This design was run with a modified .lib file in place of the original IHP SG13G2 PDK's. Gate delays, capacitances and power were changed (see the excerpt below), so these are not the results of the original IHP SG13G2. The PDK's .lef, .gds and wire RC files are unchanged.

--- src/rtl/dmem_port_arbiter.sv ---
// Data-memory port arbiter: the pipeline MEM stage has fixed priority over a
// loader/debug requester, except that a starvation counter forces a loader
// grant after STARVE_LIMIT consecutive losses. The single-port memory is
// driven from the winner; read data and completion strobes are registered.
module dmem_port_arbiter #(
    parameter int DATA_W       = 16,
    parameter int ADDR_W       = 16,
    parameter int DEPTH        = 64,
    parameter int STARVE_LIMIT = 4
) (
    input  logic              clk,
    input  logic              rst_n,
    input  logic              p_req,
    input  logic              p_we,
    input  logic [ADDR_W-1:0] p_addr,
    input  logic [DATA_W-1:0] p_wdata,
    output logic              p_stall,
    output logic              p_valid,
    output logic [DATA_W-1:0] p_rdata,
    input  logic              l_req,
    input  logic              l_we,
    input  logic [ADDR_W-1:0] l_addr,
    input  logic [DATA_W-1:0] l_wdata,
    output logic              l_ack,
    output logic [DATA_W-1:0] l_rdata,
    output logic [ADDR_W-1:0] mem_addr,
    output logic [DATA_W-1:0] mem_wdata,
    output logic              mem_we,
    output logic              mem_re,
    input  logic [DATA_W-1:0] mem_rdata,
    output logic              addr_err
);

    typedef enum logic [1:0] {IDLE, P_DONE, L_DONE} arbStateT;

    // One extra bit so DEPTH == 2**ADDR_W still compares correctly.
    localparam logic [ADDR_W:0] DepthLim  = (ADDR_W + 1)'(DEPTH);
    localparam logic [3:0]      StarveLim = 4'(STARVE_LIMIT);

    arbStateT          state, stateNext;
    logic [3:0]        starveCnt;
    logic              grantL, grantP, winner, winWe, outOfRange;
    logic [ADDR_W-1:0] winAddr;
    logic [DATA_W-1:0] winWdata;
    logic [DATA_W-1:0] pRdata_p1, lRdata_p1;
    logic [DATA_W-1:0] accessData;
    logic              addrErr;

    // Arbitration and winner operand selection.
    always_comb begin
        grantL     = l_req && (!p_req || (starveCnt >= StarveLim));
        grantP     = p_req && !grantL;
        winner     = grantL || grantP;
        winWe      = grantL ? l_we    : p_we;
        winAddr    = grantL ? l_addr  : p_addr;
        winWdata   = grantL ? l_wdata : p_wdata;
        outOfRange = winner && ({1'b0, winAddr} >= DepthLim);
        p_stall    = p_req && !grantP;
    end

    // Memory drive: idle bus is all zeros; out-of-range accesses are suppressed.
    always_comb begin
        mem_addr  = '0;
        mem_wdata = '0;
        mem_we    = 1'b0;
        mem_re    = 1'b0;
        if (winner) begin
            mem_addr  = winAddr;
            mem_wdata = winWdata;
            mem_we    = winWe && !outOfRange;
            mem_re    = !winWe && !outOfRange;
        end
    end

    // Data returned on completion: memory read data, or zero for writes and suppressed accesses.
    always_comb begin
        accessData = (winWe || outOfRange) ? '0 : mem_rdata;
    end

    // Next state remembers which requester was served this cycle.
    always_comb begin
        stateNext = IDLE;
        if (grantL) begin
            stateNext = L_DONE;
        end else if (grantP) begin
            stateNext = P_DONE;
        end
    end

    // State register.
    always_ff @(posedge clk or negedge rst_n) begin
        if (!rst_n) begin
            state <= IDLE;
        end else begin
            state <= stateNext;
        end
    end

    // Starvation counter: counts consecutive loader losses, saturating at the limit.
    always_ff @(posedge clk or negedge rst_n) begin
        if (!rst_n) begin
            starveCnt <= 4'd0;
        end else if (!l_req || grantL) begin
            starveCnt <= 4'd0;
        end else if (starveCnt < StarveLim) begin
            starveCnt <= starveCnt + 4'd1;
        end
    end

    // ---- grant cycle -> completion cycle (_p1) ----
    // Read data registers, each updated only when its requester completes.
    always_ff @(posedge clk or negedge rst_n) begin
        if (!rst_n) begin
            pRdata_p1 <= '0;
            lRdata_p1 <= '0;
        end else begin
            if (grantP) begin
                pRdata_p1 <= accessData;
            end
            if (grantL) begin
                lRdata_p1 <= accessData;
            end
        end
    end

    // Sticky out-of-range flag, cleared only by reset.
    always_ff @(posedge clk or negedge rst_n) begin
        if (!rst_n) begin
            addrErr <= 1'b0;
        end else if (outOfRange) begin
            addrErr <= 1'b1;
        end
    end

    // Completion strobes decoded from the registered state.
    always_comb begin
        p_valid  = (state == P_DONE);
        l_ack    = (state == L_DONE);
        p_rdata  = pRdata_p1;
        l_rdata  = lRdata_p1;
        addr_err = addrErr;
    end

endmodule

--- config.mk ---
export PLATFORM = ihp-sg13g2
export DESIGN_NAME = dmem_port_arbiter
export DESIGN_NICKNAME = d
export VERILOG_FILES = /design/src/rtl/dmem_port_arbiter.sv
export SDC_FILE = /design/constraint.sdc
export NUM_CORES = 1
export LEC_CHECK = 0
export BUFFER_PORTS_ARGS = -buffer_cell sg13g2_buf_2
export CORE_MARGIN = 35
export CORE_UTILIZATION = 45
export CTS_BUF_LIST = sg13g2_buf_8
export CTS_CLUSTER_SIZE = 5
export DETAILED_ROUTE_END_ITERATION = 16
export GPL_TIMING_DRIVEN = 0
export LIB_FILES = /design/modified/sg13g2_stdcell_typ_1p20V_25C.lib
export PLACE_DENSITY = 0.83
export SYNTH_ARGS = -nofsm -noshare
export SYNTH_HDL_FRONTEND = slang
export SYNTH_SLANG_ARGS = --single-unit
--- constraint.sdc ---
create_clock -name clk -period 2 [get_ports clk]
set_input_delay 0.3 -clock clk [delete_from_list [all_inputs] [get_ports clk]]
set_output_delay 0.3 -clock clk [all_outputs]
set_load 0.01 [all_outputs]
--- ihp-sg13g2_excerpts/config.mk ---
# Excerpt of ihp-sg13g2/config.mk
# The design's config.mk overrides what is set with ?=.
export DONT_USE_CELLS += \
sg13g2_lgcp_1 \
sg13g2_sighold \
sg13g2_slgcp_1 \
sg13g2_dfrbp_2
export CORE_MARGIN ?= 17.5
export PLACE_DENSITY ?= 0.65
export MIN_ROUTING_LAYER    ?= Metal2
export MAX_ROUTING_LAYER    ?= Metal5
--- ihp-sg13g2_excerpts/tech.lef ---
# Excerpt of ihp-sg13g2/lef/sg13g2_tech.lef
LAYER Metal2
  TYPE ROUTING ;
  DIRECTION VERTICAL ;
  PITCH 0.48 ;
  WIDTH 0.20 ;
END Metal2
LAYER Metal3
  TYPE ROUTING ;
  DIRECTION HORIZONTAL ;
  PITCH 0.42 ;
  WIDTH 0.20 ;
END Metal3
LAYER Metal4
  TYPE ROUTING ;
  DIRECTION VERTICAL ;
  PITCH 0.48 ;
  WIDTH 0.20 ;
END Metal4
LAYER Metal5
  TYPE ROUTING ;
  DIRECTION HORIZONTAL ;
  PITCH 0.42 ;
  WIDTH 0.20 ;
END Metal5
# Excerpt of ihp-sg13g2/lef/sg13g2_stdcell.lef
SITE CoreSite
  CLASS CORE ;
  SIZE 0.48 BY 3.78 ;
END CoreSite
--- ihp-sg13g2_excerpts/setRC.tcl ---
# Excerpt of ihp-sg13g2/setRC.tcl
# Resistance in kohm and capacitance in pF, per um of wire. Final timing uses extracted values instead.
set_layer_rc -layer Metal2 -resistance 2.53519E-03 -capacitance 1.69121E-04
set_layer_rc -layer Metal3 -resistance 1.54329E-03 -capacitance 1.82832E-04
set_layer_rc -layer Metal4 -resistance 6.31424E-04 -capacitance 1.66454E-04
set_layer_rc -layer Metal5 -resistance 6.84051E-04 -capacitance 8.57431E-05
set_wire_rc -signal -resistance 2.07259E-03 -capacitance 1.73072E-04
set_wire_rc -clock -resistance 2.48603E-03 -capacitance 1.44812E-04
--- ihp-sg13g2_excerpts/modified/cells.lib ---
/* modified .lib: these are not the original PDK's values */
/* Excerpt of the modified library that the flow read. It holds, for a selection of cell families,
   the type with the most total area after synthesis of run 1. It also covers part of the worst
   setup path after synthesis of run 1. Some of that path's arcs have their delay table, with only
   the index points near the path's slews and loads. Where several tables fit an arc's edges, the
   slowest sets its delay; tables that set no delay on this path are left out. The other tables are
   samples, cut to their first index points. Other cells, attributes and tables are omitted. */
/* /design/modified/sg13g2_stdcell_typ_1p20V_25C.lib (modified) */
library (sg13g2_stdcell_typ_1p20V_25C) {
  delay_model : table_lookup;
  capacitive_load_unit (1,pf);
  leakage_power_unit : "1pW";
  time_unit : "1ns";
  voltage_unit : "1V";
  input_threshold_pct_fall : 50;
  input_threshold_pct_rise : 50;
  nom_voltage : 1.2;
  output_threshold_pct_fall : 50;
  output_threshold_pct_rise : 50;
  slew_lower_threshold_pct_fall : 20;
  slew_lower_threshold_pct_rise : 20;
  slew_upper_threshold_pct_fall : 80;
  slew_upper_threshold_pct_rise : 80;
  power_lut_template (POWER_7x7ds1) {
    variable_1 : input_transition_time;
    variable_2 : total_output_net_capacitance;
  }
  lu_table_template (TIMING_DELAY_7x7ds1) {
    variable_1 : input_net_transition;
    variable_2 : total_output_net_capacitance;
  }
  power_lut_template (passive_POWER_7x1ds1) {
    variable_1 : input_transition_time;
  }
  cell (sg13g2_a21o_1) {
    area : 12.7008;
    cell_leakage_power : 292.848;
    pin (X) {
      direction : "output";
      function : "((A1*A2)+B1)";
      timing () {
        related_pin : "A1";
        timing_sense : positive_unate;
        timing_type : combinational;
        cell_rise (TIMING_DELAY_7x7ds1) {
          index_1 ("0.0186, 0.0966");
          index_2 ("0.001, 0.0234, 0.039");
          values ( \
            "0.0944994, 0.177208, 0.228703", \
            "0.136472, 0.219327, 0.270798" \
          );
        }
      }
    }
    pin (A1) {
      direction : "input";
      capacitance : 0.00296216;
    }
    pin (A2) {
      direction : "input";
      capacitance : 0.00306;
    }
    pin (B1) {
      direction : "input";
      capacitance : 0.00286848;
    }
  }
  cell (sg13g2_and2_1) {
    area : 9.072;
    cell_leakage_power : 286.229;
    pin (X) {
      direction : "output";
      function : "(A*B)";
      timing () {
        related_pin : "A";
        timing_sense : positive_unate;
        timing_type : combinational;
        cell_rise (TIMING_DELAY_7x7ds1) {
          index_1 ("0.0186, 0.0966");
          index_2 ("0.001, 0.0234, 0.039");
          values ( \
            "0.0928165, 0.189115, 0.250299", \
            "0.137882, 0.235543, 0.296621" \
          );
        }
      }
    }
    pin (A) {
      direction : "input";
      capacitance : 0.00211032;
    }
    pin (B) {
      direction : "input";
      capacitance : 0.00210498;
    }
  }
  cell (sg13g2_buf_1) {
    area : 7.2576;
    cell_leakage_power : 211.809;
    pin (X) {
      direction : "output";
      function : "A";
    }
    pin (A) {
      direction : "input";
      capacitance : 0.00239919;
    }
  }
  cell (sg13g2_buf_4) {
    area : 14.5152;
    pin (X) {
      direction : "output";
      function : "A";
      timing () {
        related_pin : "A";
        timing_sense : positive_unate;
        timing_type : combinational;
        cell_fall (TIMING_DELAY_7x7ds1) {
          index_1 ("0.0186, 0.0966");
          index_2 ("0.001, 0.0936, 0.156");
          values ( \
            "0.0942913, 0.191235, 0.244709", \
            "0.150766, 0.249233, 0.302944" \
          );
        }
      }
    }
    pin (A) {
      direction : "input";
      capacitance : 0.00392428;
    }
  }
  cell (sg13g2_dfrbpq_1) {
    area : 48.9888;
    cell_leakage_power : 1337.55;
    pin (Q) {
      direction : "output";
      function : "IQ";
      timing () {
        related_pin : "CLK";
        timing_sense : non_unate;
        timing_type : rising_edge;
        cell_rise (TIMING_DELAY_7x7ds1) {
          index_1 ("0.0186, 0.0966");
          index_2 ("0.001, 0.0234");
          values ( \
            "0.256352, 0.363352", \
            "0.317968, 0.425911" \
          );
        }
      }
    }
    pin (CLK) {
      direction : "input";
      capacitance : 0.00310204;
      internal_power () {
        rise_power (passive_POWER_7x1ds1) {
          index_1 ("0.0186, 0.0966, 0.174");
          values ( \
            "0.0086165, 0.00831519, 0.00833578" \
          );
        }
      }
    }
    pin (D) {
      direction : "input";
      capacitance : 0.00158997;
    }
    pin (RESET_B) {
      direction : "input";
      capacitance : 0.00569706;
    }
    ff (IQ,IQN) {
      clear : "RESET_B'";
      clocked_on : "CLK";
      next_state : "D";
    }
  }
  cell (sg13g2_inv_1) {
    area : 5.4432;
    cell_leakage_power : 107.735;
    pin (Y) {
      direction : "output";
      function : "!(A)";
    }
    pin (A) {
      direction : "input";
      capacitance : 0.00220794;
    }
  }
  cell (sg13g2_inv_2) {
    area : 7.2576;
    pin (Y) {
      direction : "output";
      function : "!(A)";
      timing () {
        related_pin : "A";
        timing_sense : negative_unate;
        timing_type : combinational;
        cell_rise (TIMING_DELAY_7x7ds1) {
          index_1 ("0.0966, 0.174");
          index_2 ("0.001, 0.0468, 0.078");
          values ( \
            "0.0558814, 0.210349, 0.285017", \
            "0.068602, 0.265774, 0.349403" \
          );
        }
      }
    }
    pin (A) {
      direction : "input";
      capacitance : 0.00436966;
    }
  }
  cell (sg13g2_mux2_1) {
    area : 18.144;
    cell_leakage_power : 312.851;
    pin (X) {
      direction : "output";
      function : "(!S*A0)+(S*A1)";
      timing () {
        related_pin : "S";
        timing_sense : negative_unate;
        timing_type : combinational;
        when : "(A0 * !A1)";
        cell_fall (TIMING_DELAY_7x7ds1) {
          index_1 ("0.0186, 0.0966, 0.174");
          index_2 ("0.001, 0.0234");
          values ( \
            "0.23286, 0.343869", \
            "0.288947, 0.399835", \
            "0.324687, 0.435377" \
          );
        }
      }
    }
    pin (A0) {
      direction : "input";
      capacitance : 0.00216883;
    }
    pin (A1) {
      direction : "input";
      capacitance : 0.00225;
    }
    pin (S) {
      direction : "input";
      capacitance : 0.00393924;
    }
  }
  cell (sg13g2_nand2_1) {
    area : 7.2576;
    cell_leakage_power : 210.426;
    pin (Y) {
      direction : "output";
      function : "!(A*B)";
      internal_power () {
        related_pin : "B";
        rise_power (POWER_7x7ds1) {
          index_1 ("0.0186, 0.0966, 0.174");
          index_2 ("0.001, 0.0234, 0.039");
          values ( \
            "0.00172634, 0.00185691, 0.00183506", \
            "0.00159133, 0.00173643, 0.00174103", \
            "0.00169429, 0.00168186, 0.0017147" \
          );
        }
      }
    }
    pin (A) {
      direction : "input";
      capacitance : 0.00239532;
    }
    pin (B) {
      direction : "input";
      capacitance : 0.00247184;
    }
  }
  cell (sg13g2_nand2b_2) {
    area : 14.5152;
    pin (Y) {
      direction : "output";
      function : "!(!A_N*B)";
      timing () {
        related_pin : "A_N";
        timing_sense : positive_unate;
        timing_type : combinational;
        cell_rise (TIMING_DELAY_7x7ds1) {
          index_1 ("0.0186, 0.0966");
          index_2 ("0.001, 0.0468, 0.078");
          values ( \
            "0.115431, 0.231591, 0.305607", \
            "0.182434, 0.299662, 0.373716" \
          );
        }
      }
    }
    pin (A_N) {
      direction : "input";
      capacitance : 0.00182573;
    }
    pin (B) {
      direction : "input";
      capacitance : 0.004661;
    }
  }
  cell (sg13g2_nor2_1) {
    area : 7.2576;
    cell_leakage_power : 127.702;
    pin (Y) {
      direction : "output";
      function : "!(A+B)";
    }
    pin (A) {
      direction : "input";
      capacitance : 0.00282783;
    }
    pin (B) {
      direction : "input";
      capacitance : 0.00271473;
    }
  }
  cell (sg13g2_nor4_2) {
    area : 21.7728;
    pin (Y) {
      direction : "output";
      function : "!(A+B+C+D)";
      timing () {
        related_pin : "B";
        timing_sense : negative_unate;
        timing_type : combinational;
        cell_rise (TIMING_DELAY_7x7ds1) {
          index_1 ("0.0186, 0.0966");
          index_2 ("0.001, 0.0468");
          values ( \
            "0.150027, 0.537505", \
            "0.185799, 0.57515" \
          );
        }
      }
    }
    pin (A) {
      direction : "input";
      capacitance : 0.00535576;
    }
    pin (B) {
      direction : "input";
      capacitance : 0.00531696;
    }
    pin (C) {
      direction : "input";
      capacitance : 0.00527502;
    }
    pin (D) {
      direction : "input";
      capacitance : 0.00514659;
    }
  }
  cell (sg13g2_o21ai_1) {
    area : 9.072;
    cell_leakage_power : 307.735;
    pin (Y) {
      direction : "output";
      function : "!((A1+A2)*B1)";
      timing () {
        related_pin : "A1";
        timing_sense : negative_unate;
        timing_type : combinational;
        cell_rise (TIMING_DELAY_7x7ds1) {
          index_1 ("0.0186, 0.0966, 0.174");
          index_2 ("0.001, 0.0234");
          values ( \
            "0.113631, 0.380166", \
            "0.162092, 0.435254", \
            "0.193603, 0.4824" \
          );
        }
      }
      internal_power () {
        related_pin : "B1";
        rise_power (POWER_7x7ds1) {
          index_1 ("0.0186, 0.0966");
          index_2 ("0.001, 0.0234");
          values ( \
            "0.00186423, 0.00242956", \
            "0.00169541, 0.00216974" \
          );
        }
      }
    }
    pin (A1) {
      direction : "input";
      capacitance : 0.0030344;
    }
    pin (A2) {
      direction : "input";
      capacitance : 0.00300654;
    }
    pin (B1) {
      direction : "input";
      capacitance : 0.00288867;
    }
  }
  cell (sg13g2_xnor2_1) {
    area : 14.5152;
    cell_leakage_power : 410.958;
    pin (Y) {
      direction : "output";
      function : "!(A^B)";
      timing () {
        related_pin : "A";
        timing_sense : non_unate;
        timing_type : combinational;
        cell_rise (TIMING_DELAY_7x7ds1) {
          index_1 ("0.0186, 0.0966");
          index_2 ("0.001, 0.0234, 0.039");
          values ( \
            "0.100089, 0.343004, 0.508478", \
            "0.150766, 0.402193, 0.568337" \
          );
        }
      }
    }
    pin (A) {
      direction : "input";
      capacitance : 0.00539692;
    }
    pin (B) {
      direction : "input";
      capacitance : 0.00488478;
    }
  }
}
# results with the modified .lib
Word-level counts from Yosys, hierarchy flattened
Cells that the tools add are included.
{"block": "word_totals", "out_inout_bits": 70, "inputBits": 86, "reg_bits": 39}
{"block": "op_classes", "mux": 12, "add_sub_neg": 1, "n_lt_le_gt_ge": 3, "n_eq_ne": 2, "reduce_logical": 17}
{"cell": "two-way mux 16 bit", "count": 5}
{"cell": "greater-or-equal comparator 16 x 7 -> 1 bit, second input constant", "count": 1}
{"cell": "two-way mux 4 bit", "count": 2}
{"cell": "logical AND 1 bit", "count": 6}
{"cell": "logical NOT 1 bit", "count": 6}
{"cell": "adder 4 x 1 -> 4 bit, second input constant", "count": 1}
{"cell": "greater-or-equal comparator 4 x 3 -> 1 bit, second input constant", "count": 1}
{"cell": "logical OR 1 bit", "count": 4}
{"cell": "< comparator 4 x 3 -> 1 bit, second input constant", "count": 1}
{"cell": "two-way mux 1 bit", "count": 4}
{"cell": "equality test 2 x 1 -> 1 bit, second input constant", "count": 1}
{"cell": "equality test 2 bit, second input constant", "count": 1}
{"cell": "two-way mux 2 bit", "count": 1}
{"cell": "nonzero test 2 bit", "count": 1}

Longest topological paths before layout
Gate-level depths: netlist of run 1.
{"block": "depth", "word_depth": 10, "ltp_mapped": 7, "ltp_nobuf": 5}

Least setup slack after synthesis of run 1
OpenSTA, ideal clock, no wires.
{"block": "synth_path", "kind": "register -> output", "startpoint": "reg starveCnt[2]", "endpoint": "out mem_re", "required_ns": 1.700, "slack_ns": 0.173, "arrival_time_ns": 1.527, "n_path_buf": 2, "stages_incl_launch_ff": 8, "path_cell_list": "dfrbpq_1 nand2b_2 nand2_2 inv_2 mux2_1 buf_4 buf_4 nor4_2"}
{"block": "synth_via", "elab_chain_len": 10, "word_cells_on_any_way": 14, "cone_classes": "order compare (2); mux (3); reduce/logical (9)"}
{"item": "start: declaration", "line": "41", "rtl": "logic [3:0] starveCnt;"}
{"item": "start signal: assignment", "line": "106", "rtl": "starveCnt <= starveCnt + 4'd1;"}
{"item": "greater-or-equal comparator 4 x 3 -> 1 bit (*)", "line": "51", "rtl": "grantL = l_req && (!p_req || (starveCnt >= StarveLim));"}
{"item": "logical OR 1 bit (*)", "line": "51"}
{"item": "logical AND 1 bit (*)", "line": "51"}
{"item": "parallel branches: the longest is 6 deep, another holds greater-or-equal comparator 16 x 7 -> 1 bit"}
{"item": "two-way mux 1 bit (*)", "line": "67", "rtl": "if (winner) begin"}
{"item": "end: declaration", "line": "29", "rtl": "output logic mem_re,"}
Mark *: on every way between the ends.

Final worst setup path of run 1
Same ends and word-level chain as after synthesis.

Use of the excerpt's cells after synthesis of run 1
{"lib_cell": "dfrbpq_1", "count": 38, "total_area_um2": 1861.6}
{"lib_cell": "o21ai_1", "count": 39, "total_area_um2": 353.8}
{"lib_cell": "nand2_1", "count": 38, "total_area_um2": 275.8}
{"lib_cell": "a21o_1", "count": 17, "total_area_um2": 215.9}
{"lib_cell": "and2_1", "count": 17, "total_area_um2": 154.2}
{"lib_cell": "inv_1", "count": 26, "total_area_um2": 141.5}
{"lib_cell": "buf_1", "count": 17, "total_area_um2": 123.4}
{"lib_cell": "nor2_1", "count": 6, "total_area_um2": 43.5}
{"lib_cell": "buf_4", "count": 2, "total_area_um2": 29.0}
{"lib_cell": "nor4_2", "count": 1, "total_area_um2": 21.8}
{"lib_cell": "mux2_1", "count": 1, "total_area_um2": 18.1}
{"lib_cell": "nand2b_2", "count": 1, "total_area_um2": 14.5}
{"lib_cell": "xnor2_1", "count": 1, "total_area_um2": 14.5}
{"lib_cell": "inv_2", "count": 1, "total_area_um2": 7.3}
{"lib_cell": "types not in the excerpt (11)", "count": 66, "total_area_um2": 653.2}
{"lib_cell": "all cells", "count": 271, "total_area_um2": 3928.2}

Worst setup path after synthesis of run 1, arc by arc
OpenSTA, ideal clock, no wires.
{"block": "synth_launch", "kind": "register -> output", "launch_clk_at_ns": 0.0000}
{"lib_cell": "dfrbpq_1", "pins": "CLK -> Q", "edge_in_out": "rise -> rise", "in_slew_ns": 0.0000, "fanout": 2, "load_pF": 0.0046, "arc_delay_ns": 0.2590, "t_out_ns": 0.2590}
{"lib_cell": "nand2b_2", "pins": "A_N -> Y", "edge_in_out": "rise -> rise", "in_slew_ns": 0.0510, "fanout": 4, "load_pF": 0.0130, "arc_delay_ns": 0.1740, "t_out_ns": 0.4330}
{"lib_cell": "nand2_2", "pins": "B -> Y", "edge_in_out": "rise -> fall", "in_slew_ns": 0.0766, "fanout": 6, "load_pF": 0.0161, "arc_delay_ns": 0.1486, "t_out_ns": 0.5816}
{"lib_cell": "inv_2", "pins": "A -> Y", "edge_in_out": "fall -> rise", "in_slew_ns": 0.1089, "fanout": 4, "load_pF": 0.0116, "arc_delay_ns": 0.0950, "t_out_ns": 0.6766}
{"lib_cell": "mux2_1", "pins": "S -> X", "edge_in_out": "rise -> fall", "in_slew_ns": 0.0771, "fanout": 1, "load_pF": 0.0038, "arc_delay_ns": 0.2886, "t_out_ns": 0.9652}
{"lib_cell": "buf_4", "pins": "A -> X", "edge_in_out": "fall -> fall", "in_slew_ns": 0.0670, "fanout": 10, "load_pF": 0.0303, "arc_delay_ns": 0.1603, "t_out_ns": 1.1255}
{"lib_cell": "buf_4", "pins": "A -> X", "edge_in_out": "fall -> fall", "in_slew_ns": 0.0590, "fanout": 10, "load_pF": 0.0318, "arc_delay_ns": 0.1560, "t_out_ns": 1.2815}
{"lib_cell": "nor4_2", "pins": "B -> Y", "edge_in_out": "fall -> rise", "in_slew_ns": 0.0603, "fanout": 1, "load_pF": 0.0100, "arc_delay_ns": 0.2455, "t_out_ns": 1.5270}
{"block": "synth_path_end", "arrival_time_ns": 1.5270, "required_ns": 1.7000, "slack_ns": 0.1730}

# results with the modified .lib
==> flow_summary_export.csv, run 1 <==
group,metric,value,unit
die,core_area,0.00810,mm2
hold_path,min_path_type,"in2reg",
die,initial_utilization,0.485,
cts,cts.htree.levels,3,
timing,finClkSkew,2.76,ps
cts,clkTransAtPathRegs,40,ps
timing,fmax,395,MHz
placement,portBuffers,155,
logic_synthesis,synth_seq_area_share,0.474,
timing,maxSlewHeadroom,0.841,
timing,period_needed,2530,ps
logic_synthesis,synth_xor_area_frac,0.00370,
worst_setup_path,slowest_delay,340,ps
die,die_w,163,um
cells_and_area,area_delta_synth_final,72.8,%
timing,worst_hold_slack,283,ps
timing,finalWorstSetupSlack,-533,ps
grt,gr-total-overflow,0,
routing,num_vias,2793,
worst_setup_path,startpoint_type,"flop",
cts,cts_made_buffers,9,
worst_setup_path,end_kind,"output port",
die,taps,0,
grt,antenna_found_initial,0,
timing,worst_pin_slew,399,ps
logic_synthesis,syn_inst,271,
hold_path,hold_start,"mem_rdata[9]",
die,pin_count,156,
pwr,power_density,242,mW/mm2
logic_synthesis,post_synth_num_cell_types,25,
placement,dp.cells,452,
logic_synthesis,yosys_warnings,1,
routing,wl,17000,um
placement,dpl_cell_area,0.00552,mm2
pwr,vdd_drop_max,0.00281,V
routing,firstDrtPassIters,4,
cells_and_area,drive_above_1_share,0.454,
worst_setup_path,worst_ep_required_time,1700,ps
worst_setup_path,path_max_fanout,3,
pwr,power_leakage,313,nW
routing,route.metal3.wl,7600,um
logic_synthesis,synthFlopType,"dfrbpq_1",
cts,clockBufferDepth,2,
worst_setup_path,path_buf_inv,5,
pwr,finalPower,1.64,mW
outcome,violations,"negative setup slack",
placement,dp_hpwl,13000,um
grt,grt_max_degree,9,
cells_and_area,final_nets,566,
placement,pre_cts_ws,-905,ps
worst_setup_path,critPathTopFamily,"buffers and inverters",
cts,cts_tree,"done",
routing,avgViaCountPerCell,5.82,
cts,insertion_delay,280,ps
worst_setup_path,worstPathArrival,2230,ps
worst_setup_path,critical_path.cell_chain,"nand2b_2 > nand2_2 > inv_4 > mux2_1 > buf_8 > buf_16 > buf_16 > nor4_2 > buf_2",
logic_synthesis,synth-simple-area-share,0.266,
outcome,outcome,"complete, but fails checks",
run,drv_cap,0,
worst_setup_path,crit_type,"reg2out",
routing,drtIter0Drc,284,
timing,period_share,1.27,
routing,routed-wl-metal4,967,um
routing,drtAntennaViolNets,0,
worst_setup_path,cpMostUsedCell,"buf_16",
logic_synthesis,synth_comb_area_leader,"simple AND/OR/NAND/NOR gates",
timing,fanout_violations,0,
placement,gp_congestion,0.628,
worst_setup_path,crit_slowest_cell,"mux2_1",
timing,finalHoldViolations,0,
logic_synthesis,ys_ff_latch,38,
routing,wl_per_cell,35.4,um
cts,cts_sinks,38,
logic_synthesis,synth_nets,357,
die,die-area,0.0267,mm2
grt,grt_use_total,0.0804,
die,num_rows,23,
cells_and_area,fin_area,0.00679,mm2
grt,grt_first_pass_wirelength,22800,um
logic_synthesis,syn-cell-area,0.00393,mm2
cells_and_area,seq_area,0.00186,mm2
cells_and_area,multi_input_area,0.00183,mm2
worst_setup_path,r2r_start,"starveCnt[2]",
logic_synthesis,synth_mux_area_frac,0.00462,
cells_and_area,diodes,0,
die,fp.dieH,163,um
timing,rsz0062_at_grt,"yes",
logic_synthesis,synth_compound_area_frac,0.170,
cells_and_area,mostFrequentLayoutCells,"buf_2 (157), o21ai_1 (39), dfrbpq_1 (37)",
cts,cts_hold_buffers,0,
routing,wl_metal2,8420,um
cells_and_area,fillers,294,
grt,grt_pass1_vias,2866,
logic_synthesis,avgSynthCellArea,14.5,um2
timing,drv_slew,0,
worst_setup_path,crit_start,"starveCnt[2]",
cts,cts_root_buffer,"buf_8",
cells_and_area,final_common_cell,"buf_2",
cells_and_area,final_cell_count_no_fill,480,
timing,setup_viol,45,
routing,drc,0,
-- cells in the mapped netlist, types with 2 or more instances --
library cell / n / area, um2
buf_1: 17 / 123
buf_4: 2 / 29.0
buf_2: 2 / 18.1
nor4_1: 4 / 43.5
nand4_1: 16 / 174
nor2b_1: 3 / 27.2
inv_1: 26 / 142
a21o_1: 17 / 216
o21ai_1: 39 / 354
nor2_1: 6 / 43.5
and2_1: 17 / 154
nand3_1: 25 / 227
dfrbpq_1: 38 / 1860
nand2_1: 38 / 276
a21oi_1: 11 / 99.8
-- worst register-to-register path: cells and delay by family (launching register included) --
family                 cells  stage delay [ps]
buffers and inverters      5              710
muxes                      1              340
DFF                        1              330
AOI/OAI and AO/OA          1              240
and+or+nand+nor            2              390
-- sequential cells by signal (all words and copies together), names as in the netlist --
register and count:
addr_err 1, l_rdata 16, p_rdata 16, starveCnt 3
state 2
-- cell families after synthesis --
| group | after synthesis |
|---|---|
| xor+xnor | 1 |
| compound gates | 67 |
| flops | 38 |
| mux | 1 |
| simple gates | 116 |
| buf+inv | 48 |
-- power by group --
| part | internal (mW) | switching, mW | total, mW |
|---|---|---|---|
| clock network | 0.311 | 0.210 | 0.521 |
| registers | 0.799 | 0.00176 | 0.801 |
| logic | 0.169 | 0.151 | 0.320 |
-- through the flow --
stage	TNS (ps)	utilization
floorplan	0	-
global placement	-7740	0.659
detailed placement	-23830	0.682
CTS	-14650	0.798
global route	-19240	0.839
finish	-14090	0.839
-- metal layers --
metal	part of all wire	global-route usage	up-vias
Metal3	0.45	0.132	127
Metal2	0.50	0.191	1293
Metal5	0	0	-
Metal1	-	-	1373
Metal4	0.057	0.00468	0
-- area by class of cell --
| class | instances | area share |
|---|---|---|
| Multi-Input combinational cell | 185 | 0.270 |
| Inverter | 27 | 0.0224 |
| Clock buffer | 9 | 0.0313 |
| Buffer | 20 | 0.0684 |
| Timing Repair Buffer | 199 | 0.332 |
| Clock inverter | 2 | 0.00160 |
| Sequential cell | 38 | 0.274 |
-- path summary, 6_finish.rpt --
path,to,slack (ps),cells past startpoint
worst max register to register,p_rdata[14],-290,9
worst min-delay path,l_rdata[9],280,2
worst max-delay path,mem_re,-530,9
max in group asynchronous,p_rdata[9],720,3
min in group asynchronous,p_rdata[1],710,2
worst min register to register,addr_err,460,1
-- what timing repair did --
action | CTS | global route
setup buffers | 25 | 6
gates resized for setup | 62 | 41
endpoints found under the setup margin | 58 | 66
pin swaps | 12 | 33
No activity file was read; power rests on OpenSTA's default activity.
==> inputs of run 2 (changes only) <==
- CORE_UTILIZATION: 45 -> 49
- PLACE_DENSITY: 0.83 -> 0.89
- clock period: 2 -> 3.2 ns (I/O delays scaled with it)
# results with the modified .lib
==> flow_summary_export.csv, run 2 (synthesis results as in run 1) <==
group,metric,value,unit
placement,pre_cts_ws,-21.4,ps
worst_setup_path,rr_worst_depth,9,
routing,wl_metal2,7220,um
cells_and_area,drive_above_1_share,0.381,
worst_setup_path,path_max_fanout,8,
timing,setup_viol,0,
timing,fanout_violations,0,
placement,dp_hpwl,13100,um
cts,clockBufferDepth,2,
grt,grt_first_pass_wirelength,21100,um
pwr,power_density,166,mW/mm2
cts,clkTransAtPathRegs,40,ps
timing,fmax,332,MHz
run,drv_cap,0,
routing,drc,0,
grt,grt_pass1_vias,2558,
placement,portBuffers,155,
worst_setup_path,worstPathArrival,2530,ps
worst_setup_path,startpoint_type,"flop",
routing,wl_per_cell,32.8,um
timing,maxSlewHeadroom,0.851,
timing,finClkSkew,4.05,ps
worst_setup_path,r2r_start,"starveCnt[2]",
cells_and_area,diodes,0,
die,taps,0,
cts,cts.htree.levels,3,
hold_path,min_path_type,"reg2reg",
routing,num_vias,2649,
cts,cts_hold_buffers,0,
pwr,finalPower,0.961,mW
worst_setup_path,crit_type,"reg2out",
cts,cts_tree,"done",
grt,grt_max_degree,9,
worst_setup_path,worst_ep_required_time,2720,ps
timing,drv_slew,0,
cts,cts_made_buffers,9,
cells_and_area,area_delta_synth_final,47.1,%
cts,cts_root_buffer,"buf_8",
outcome,outcome,"complete, no violations",
die,die_w,160,um
cts,cts_sinks,38,
cells_and_area,final_common_cell,"buf_2",
timing,worst_pin_slew,373,ps
placement,gp_congestion,0.637,
worst_setup_path,rrSetupSlack,940,ps
die,die-area,0.0255,mm2
worst_setup_path,crit_start,"starveCnt[2]",
timing,period_share,0.941,
grt,grt_use_total,0.0771,
worst_setup_path,cp-endpoint,"mem_wdata[12]",
grt,gr-total-overflow,0,
routing,wl,15200,um
timing,finalHoldViolations,0,
pwr,power_leakage,285,nW
die,core_area,0.00742,mm2
cts,insertion_delay,280,ps
routing,drtIter0Drc,247,
cells_and_area,mostFrequentLayoutCells,"buf_2 (159), buf_1 (42), o21ai_1 (39)",
worst_setup_path,r2r_end,"p_rdata[14]",
routing,routed-wl-metal4,918,um
die,num_rows,22,
pwr,vdd_drop_max,0.00160,V
timing,finalWorstSetupSlack,189,ps
cells_and_area,utilization,0.778,
worst_setup_path,end_kind,"output port",
routing,drtAntennaViolNets,0,
cells_and_area,final_nets,550,
grt,antenna_found_initial,0,
die,initial_utilization,0.529,
die,pin_count,156,
timing,period_needed,3010,ps
routing,avgViaCountPerCell,5.71,
die,fp.dieH,160,um
routing,route.metal3.wl,7070,um
cells_and_area,fillers,335,
routing,firstDrtPassIters,4,
-- run 2: cell types whose count changed in the layout (fill, tap and decap cells not counted), sizes merged --
cell  previous run  this run
buf            228       212
-- run 2: critical path, cell delays in order (launching register included) --
cell	delay, ps
dfrbpq_1	300
nand2b_2	240
nand2_2	130
buf_1	220
buf_1	200
buf_1	270
buf_1	230
buf_1	290
o21ai_1	180
buf_2	180
-- run 2: where the power goes --
group	internal [mW]	total, mW	switching [mW]
Combinational	0.0606	0.139	0.0784
Clock	0.194	0.321	0.126
Sequential	0.500	0.501	0.00104
-- run 2: worst min-delay path by stage --
stage	start	to	depth (start not counted)	slack, ps
6_report	addr_err	addr_err	1	460
5_1_grt	mem_rdata[12]	l_rdata[12]	2	450
4_1_cts	mem_rdata[12]	l_rdata[12]	2	450
3_5_place_dp	addr_err	addr_err	1	440
3_3_place_gp	addr_err	addr_err	1	430
2_1_floorplan	starveCnt[0]	starveCnt[0]	1	420
-- run 2: cell type report --
cell class,count,area (um2),area share
multi-input combinational,185,1770,0.306
clock buffer,9,212,0.0367
buffer,21,171,0.0295
clock inverter,2,10.9,0.00188
sequential,38,1860,0.322
timing repair buffer,182,1610,0.278
inverter,27,149,0.0257
-- run 2: through the flow --
step / instances / cell area [um2] / hold WS (ps) / setup TNS (ps)
2_1_floorplan: 271 / 3930 / 419 / 0
3_3_place_gp: 426 / 5330 / 427 / 0
3_5_place_dp: 452 / 5520 / 438 / -21.4
4_1_cts: 463 / 5750 / 446 / 0
5_1_grt: 464 / 5780 / 448 / -9.50
6_report: 464 / 5780 / 455 / 0
-- run 2: what timing repair did --
item / CTS / global route
setup buffers: 0 / 1
pin swaps: 0 / 0
setup endpoints to repair: 1 / 4
cloned: 0 / 0
resized for setup: 1 / 3
-- run 2: routing by layer --
layer   up-vias  GRT usage  share of wire
Metal2     1194      0.188           0.47
Metal1     1341          -              -
Metal3      114      0.126           0.47
Metal5        -          0              0
Metal4        0          0          0.060
==> inputs of run 3 (changes only) <==
- CORE_UTILIZATION: 49 -> 45
- PLACE_DENSITY: 0.89 -> 0.83
- clock period: 3.2 -> 3.18 ns (I/O delays scaled with it)
# results with the modified .lib
==> flow_summary_export.csv, run 3 (synthesis results as in run 1) <==
group,metric,value,unit
worst_setup_path,rr_worst_depth,9,
routing,drc,0,
timing,period_share,0.932,
hold_path,min_path_type,"reg2reg",
timing,maxSlewHeadroom,0.848,
worst_setup_path,rrSetupSlack,900,ps
worst_setup_path,startpoint_type,"flop",
outcome,outcome,"complete, no violations",
cts,clockBufferDepth,2,
cells_and_area,final_nets,551,
cells_and_area,utilization,0.715,
timing,setup_viol,0,
pwr,switchingPower,0.206,mW
die,die_w,163,um
cts,insertion_delay,280,ps
pwr,finalPower,0.966,mW
routing,firstDrtPassIters,4,
placement,dpl_cell_area,0.00552,mm2
pwr,p_comb_frac,0.144,
timing,worst_pin_slew,382,ps
cells_and_area,final_common_cell,"buf_2",
die,pin_count,156,
placement,dp.cells,452,
run,drv_cap,0,
grt,global_route.usage.metal4,0.00150,
routing,num_vias,2573,
pwr,vdd_drop_max,0.00201,V
timing,period_needed,2960,ps
die,taps,0,
die,fp.dieH,163,um
pwr,power_density,167,mW/mm2
grt,gr-total-overflow,0,
timing,finClkSkew,3.82,ps
pwr,p_sw_frac,0.214,
cells_and_area,final_cell_count_no_fill,465,
worst_setup_path,path_max_fanout,8,
timing,fmax,338,MHz
grt,grt_first_pass_wirelength,20800,um
hold_path,hold_start,"addr_err",
cts,clkTransAtPathRegs,40,ps
placement,gp_congestion,0.628,
cells_and_area,fin_area,0.00579,mm2
worst_setup_path,r2r_end,"p_rdata[14]",
cts,cts_sinks,38,
placement,pre_cts_ws,-79.2,ps
timing,drv_slew,0,
cells_and_area,mostFrequentLayoutCells,"buf_2 (159), buf_1 (43), o21ai_1 (39)",
timing,finalWorstSetupSlack,217,ps
worst_setup_path,r2r_start,"starveCnt[2]",
routing,drtIter0Drc,161,
cts,cts_root_buffer,"buf_8",
grt,grt_max_degree,9,
cells_and_area,diodes,0,
placement,portBuffers,155,
routing,wl,14900,um
cts,cts_tree,"done",
die,core_area,0.00810,mm2
die,num_rows,23,
worst_setup_path,crit_start,"starveCnt[2]",
routing,wl_per_cell,32.1,um
timing,tns,0,ps
cells_and_area,drive_above_1_share,0.381,
pwr,power_leakage,353,nW
grt,grt_util_metal2,0.173,
timing,worst_hold_slack,449,ps
timing,rsz0062_at_grt,"no",
timing,fanout_violations,0,
cells_and_area,area_delta_synth_final,47.3,%
worst_setup_path,cp-endpoint,"mem_re",
pwr,p_int,0.760,mW
cts,cts_made_buffers,9,
routing,avgViaCountPerCell,5.53,
grt,grt_pass1_vias,2702,
worst_setup_path,worst_ep_required_time,2700,ps
pwr,clkPwrFrac,0.335,
pwr,seqPwrFrac,0.521,
grt,grt.busiest_layer,"Metal2",
grt,antenna_found_initial,0,
worst_setup_path,crit_type,"reg2out",
placement,dp_hpwl,13000,um
grt,grt_use_total,0.0740,
cts,cts.htree.levels,3,
grt,metal3_usage,0.126,
worst_setup_path,end_kind,"output port",
routing,drtAntennaViolNets,0,
worst_setup_path,worstPathArrival,2490,ps
die,die-area,0.0267,mm2
timing,finalHoldViolations,0,
die,initial_utilization,0.485,
## run 3: cell count changes in the layout (fill, tap and decap cells not counted), sizes merged
cell | previous run | this run
buf | 212 | 213
## run 3: repair_timing
action	in CTS	in global routing
gates resized for setup	2	2
hold buffers	0	0
endpoints found under the setup margin	2	11
setup buffers	0	2
hold endpoints to repair	0	0
## run 3: layout make-up
class	instances	area [um2]
plain buffers	21	171
clock buffers	9	212
clock inverters	2	10.9
fillers	410	2310
inverters	27	149
multi-input cells	185	1770
flip-flops and latches	38	1860
repair buffers	183	1610
## run 3: power groups by stage
| stage | clock [mW] | sequential, mW | combinational, mW |
|---|---|---|---|
| 2_1_floorplan | 0 | 0.511 | 0.0488 |
| 3_3_place_gp | 0 | 0.511 | 0.127 |
| 3_5_place_dp | 0 | 0.511 | 0.137 |
| 4_1_cts | 0.329 | 0.504 | 0.137 |
| 5_1_grt | 0.349 | 0.503 | 0.152 |
| 6_report | 0.324 | 0.504 | 0.139 |
## run 3: worst min path at each step
stage	to	cells after the start
6_report	addr_err	1
4_1_cts	l_rdata[9]	2
3_3_place_gp	addr_err	1
5_1_grt	l_rdata[10]	2
2_1_floorplan	starveCnt[0]	1
3_5_place_dp	addr_err	1
## run 3: routing by layer
layer / vias to the layer above / wire, um
Metal4: 0 / 360
Metal2: 1179 / 7530
Metal1: 1340 / -
Metal5: - / 0
Metal3: 54 / 7050
## run 3: critical path, cell delays in order, from the launching register on
cell	delay [ps]
dfrbpq_1	310
nand2b_2	200
nand2_2	160
inv_2	110
mux2_1	300
buf_4	150
buf_2	190
buf_4	170
buf_2	190
nor4_2	220
buf_2	210
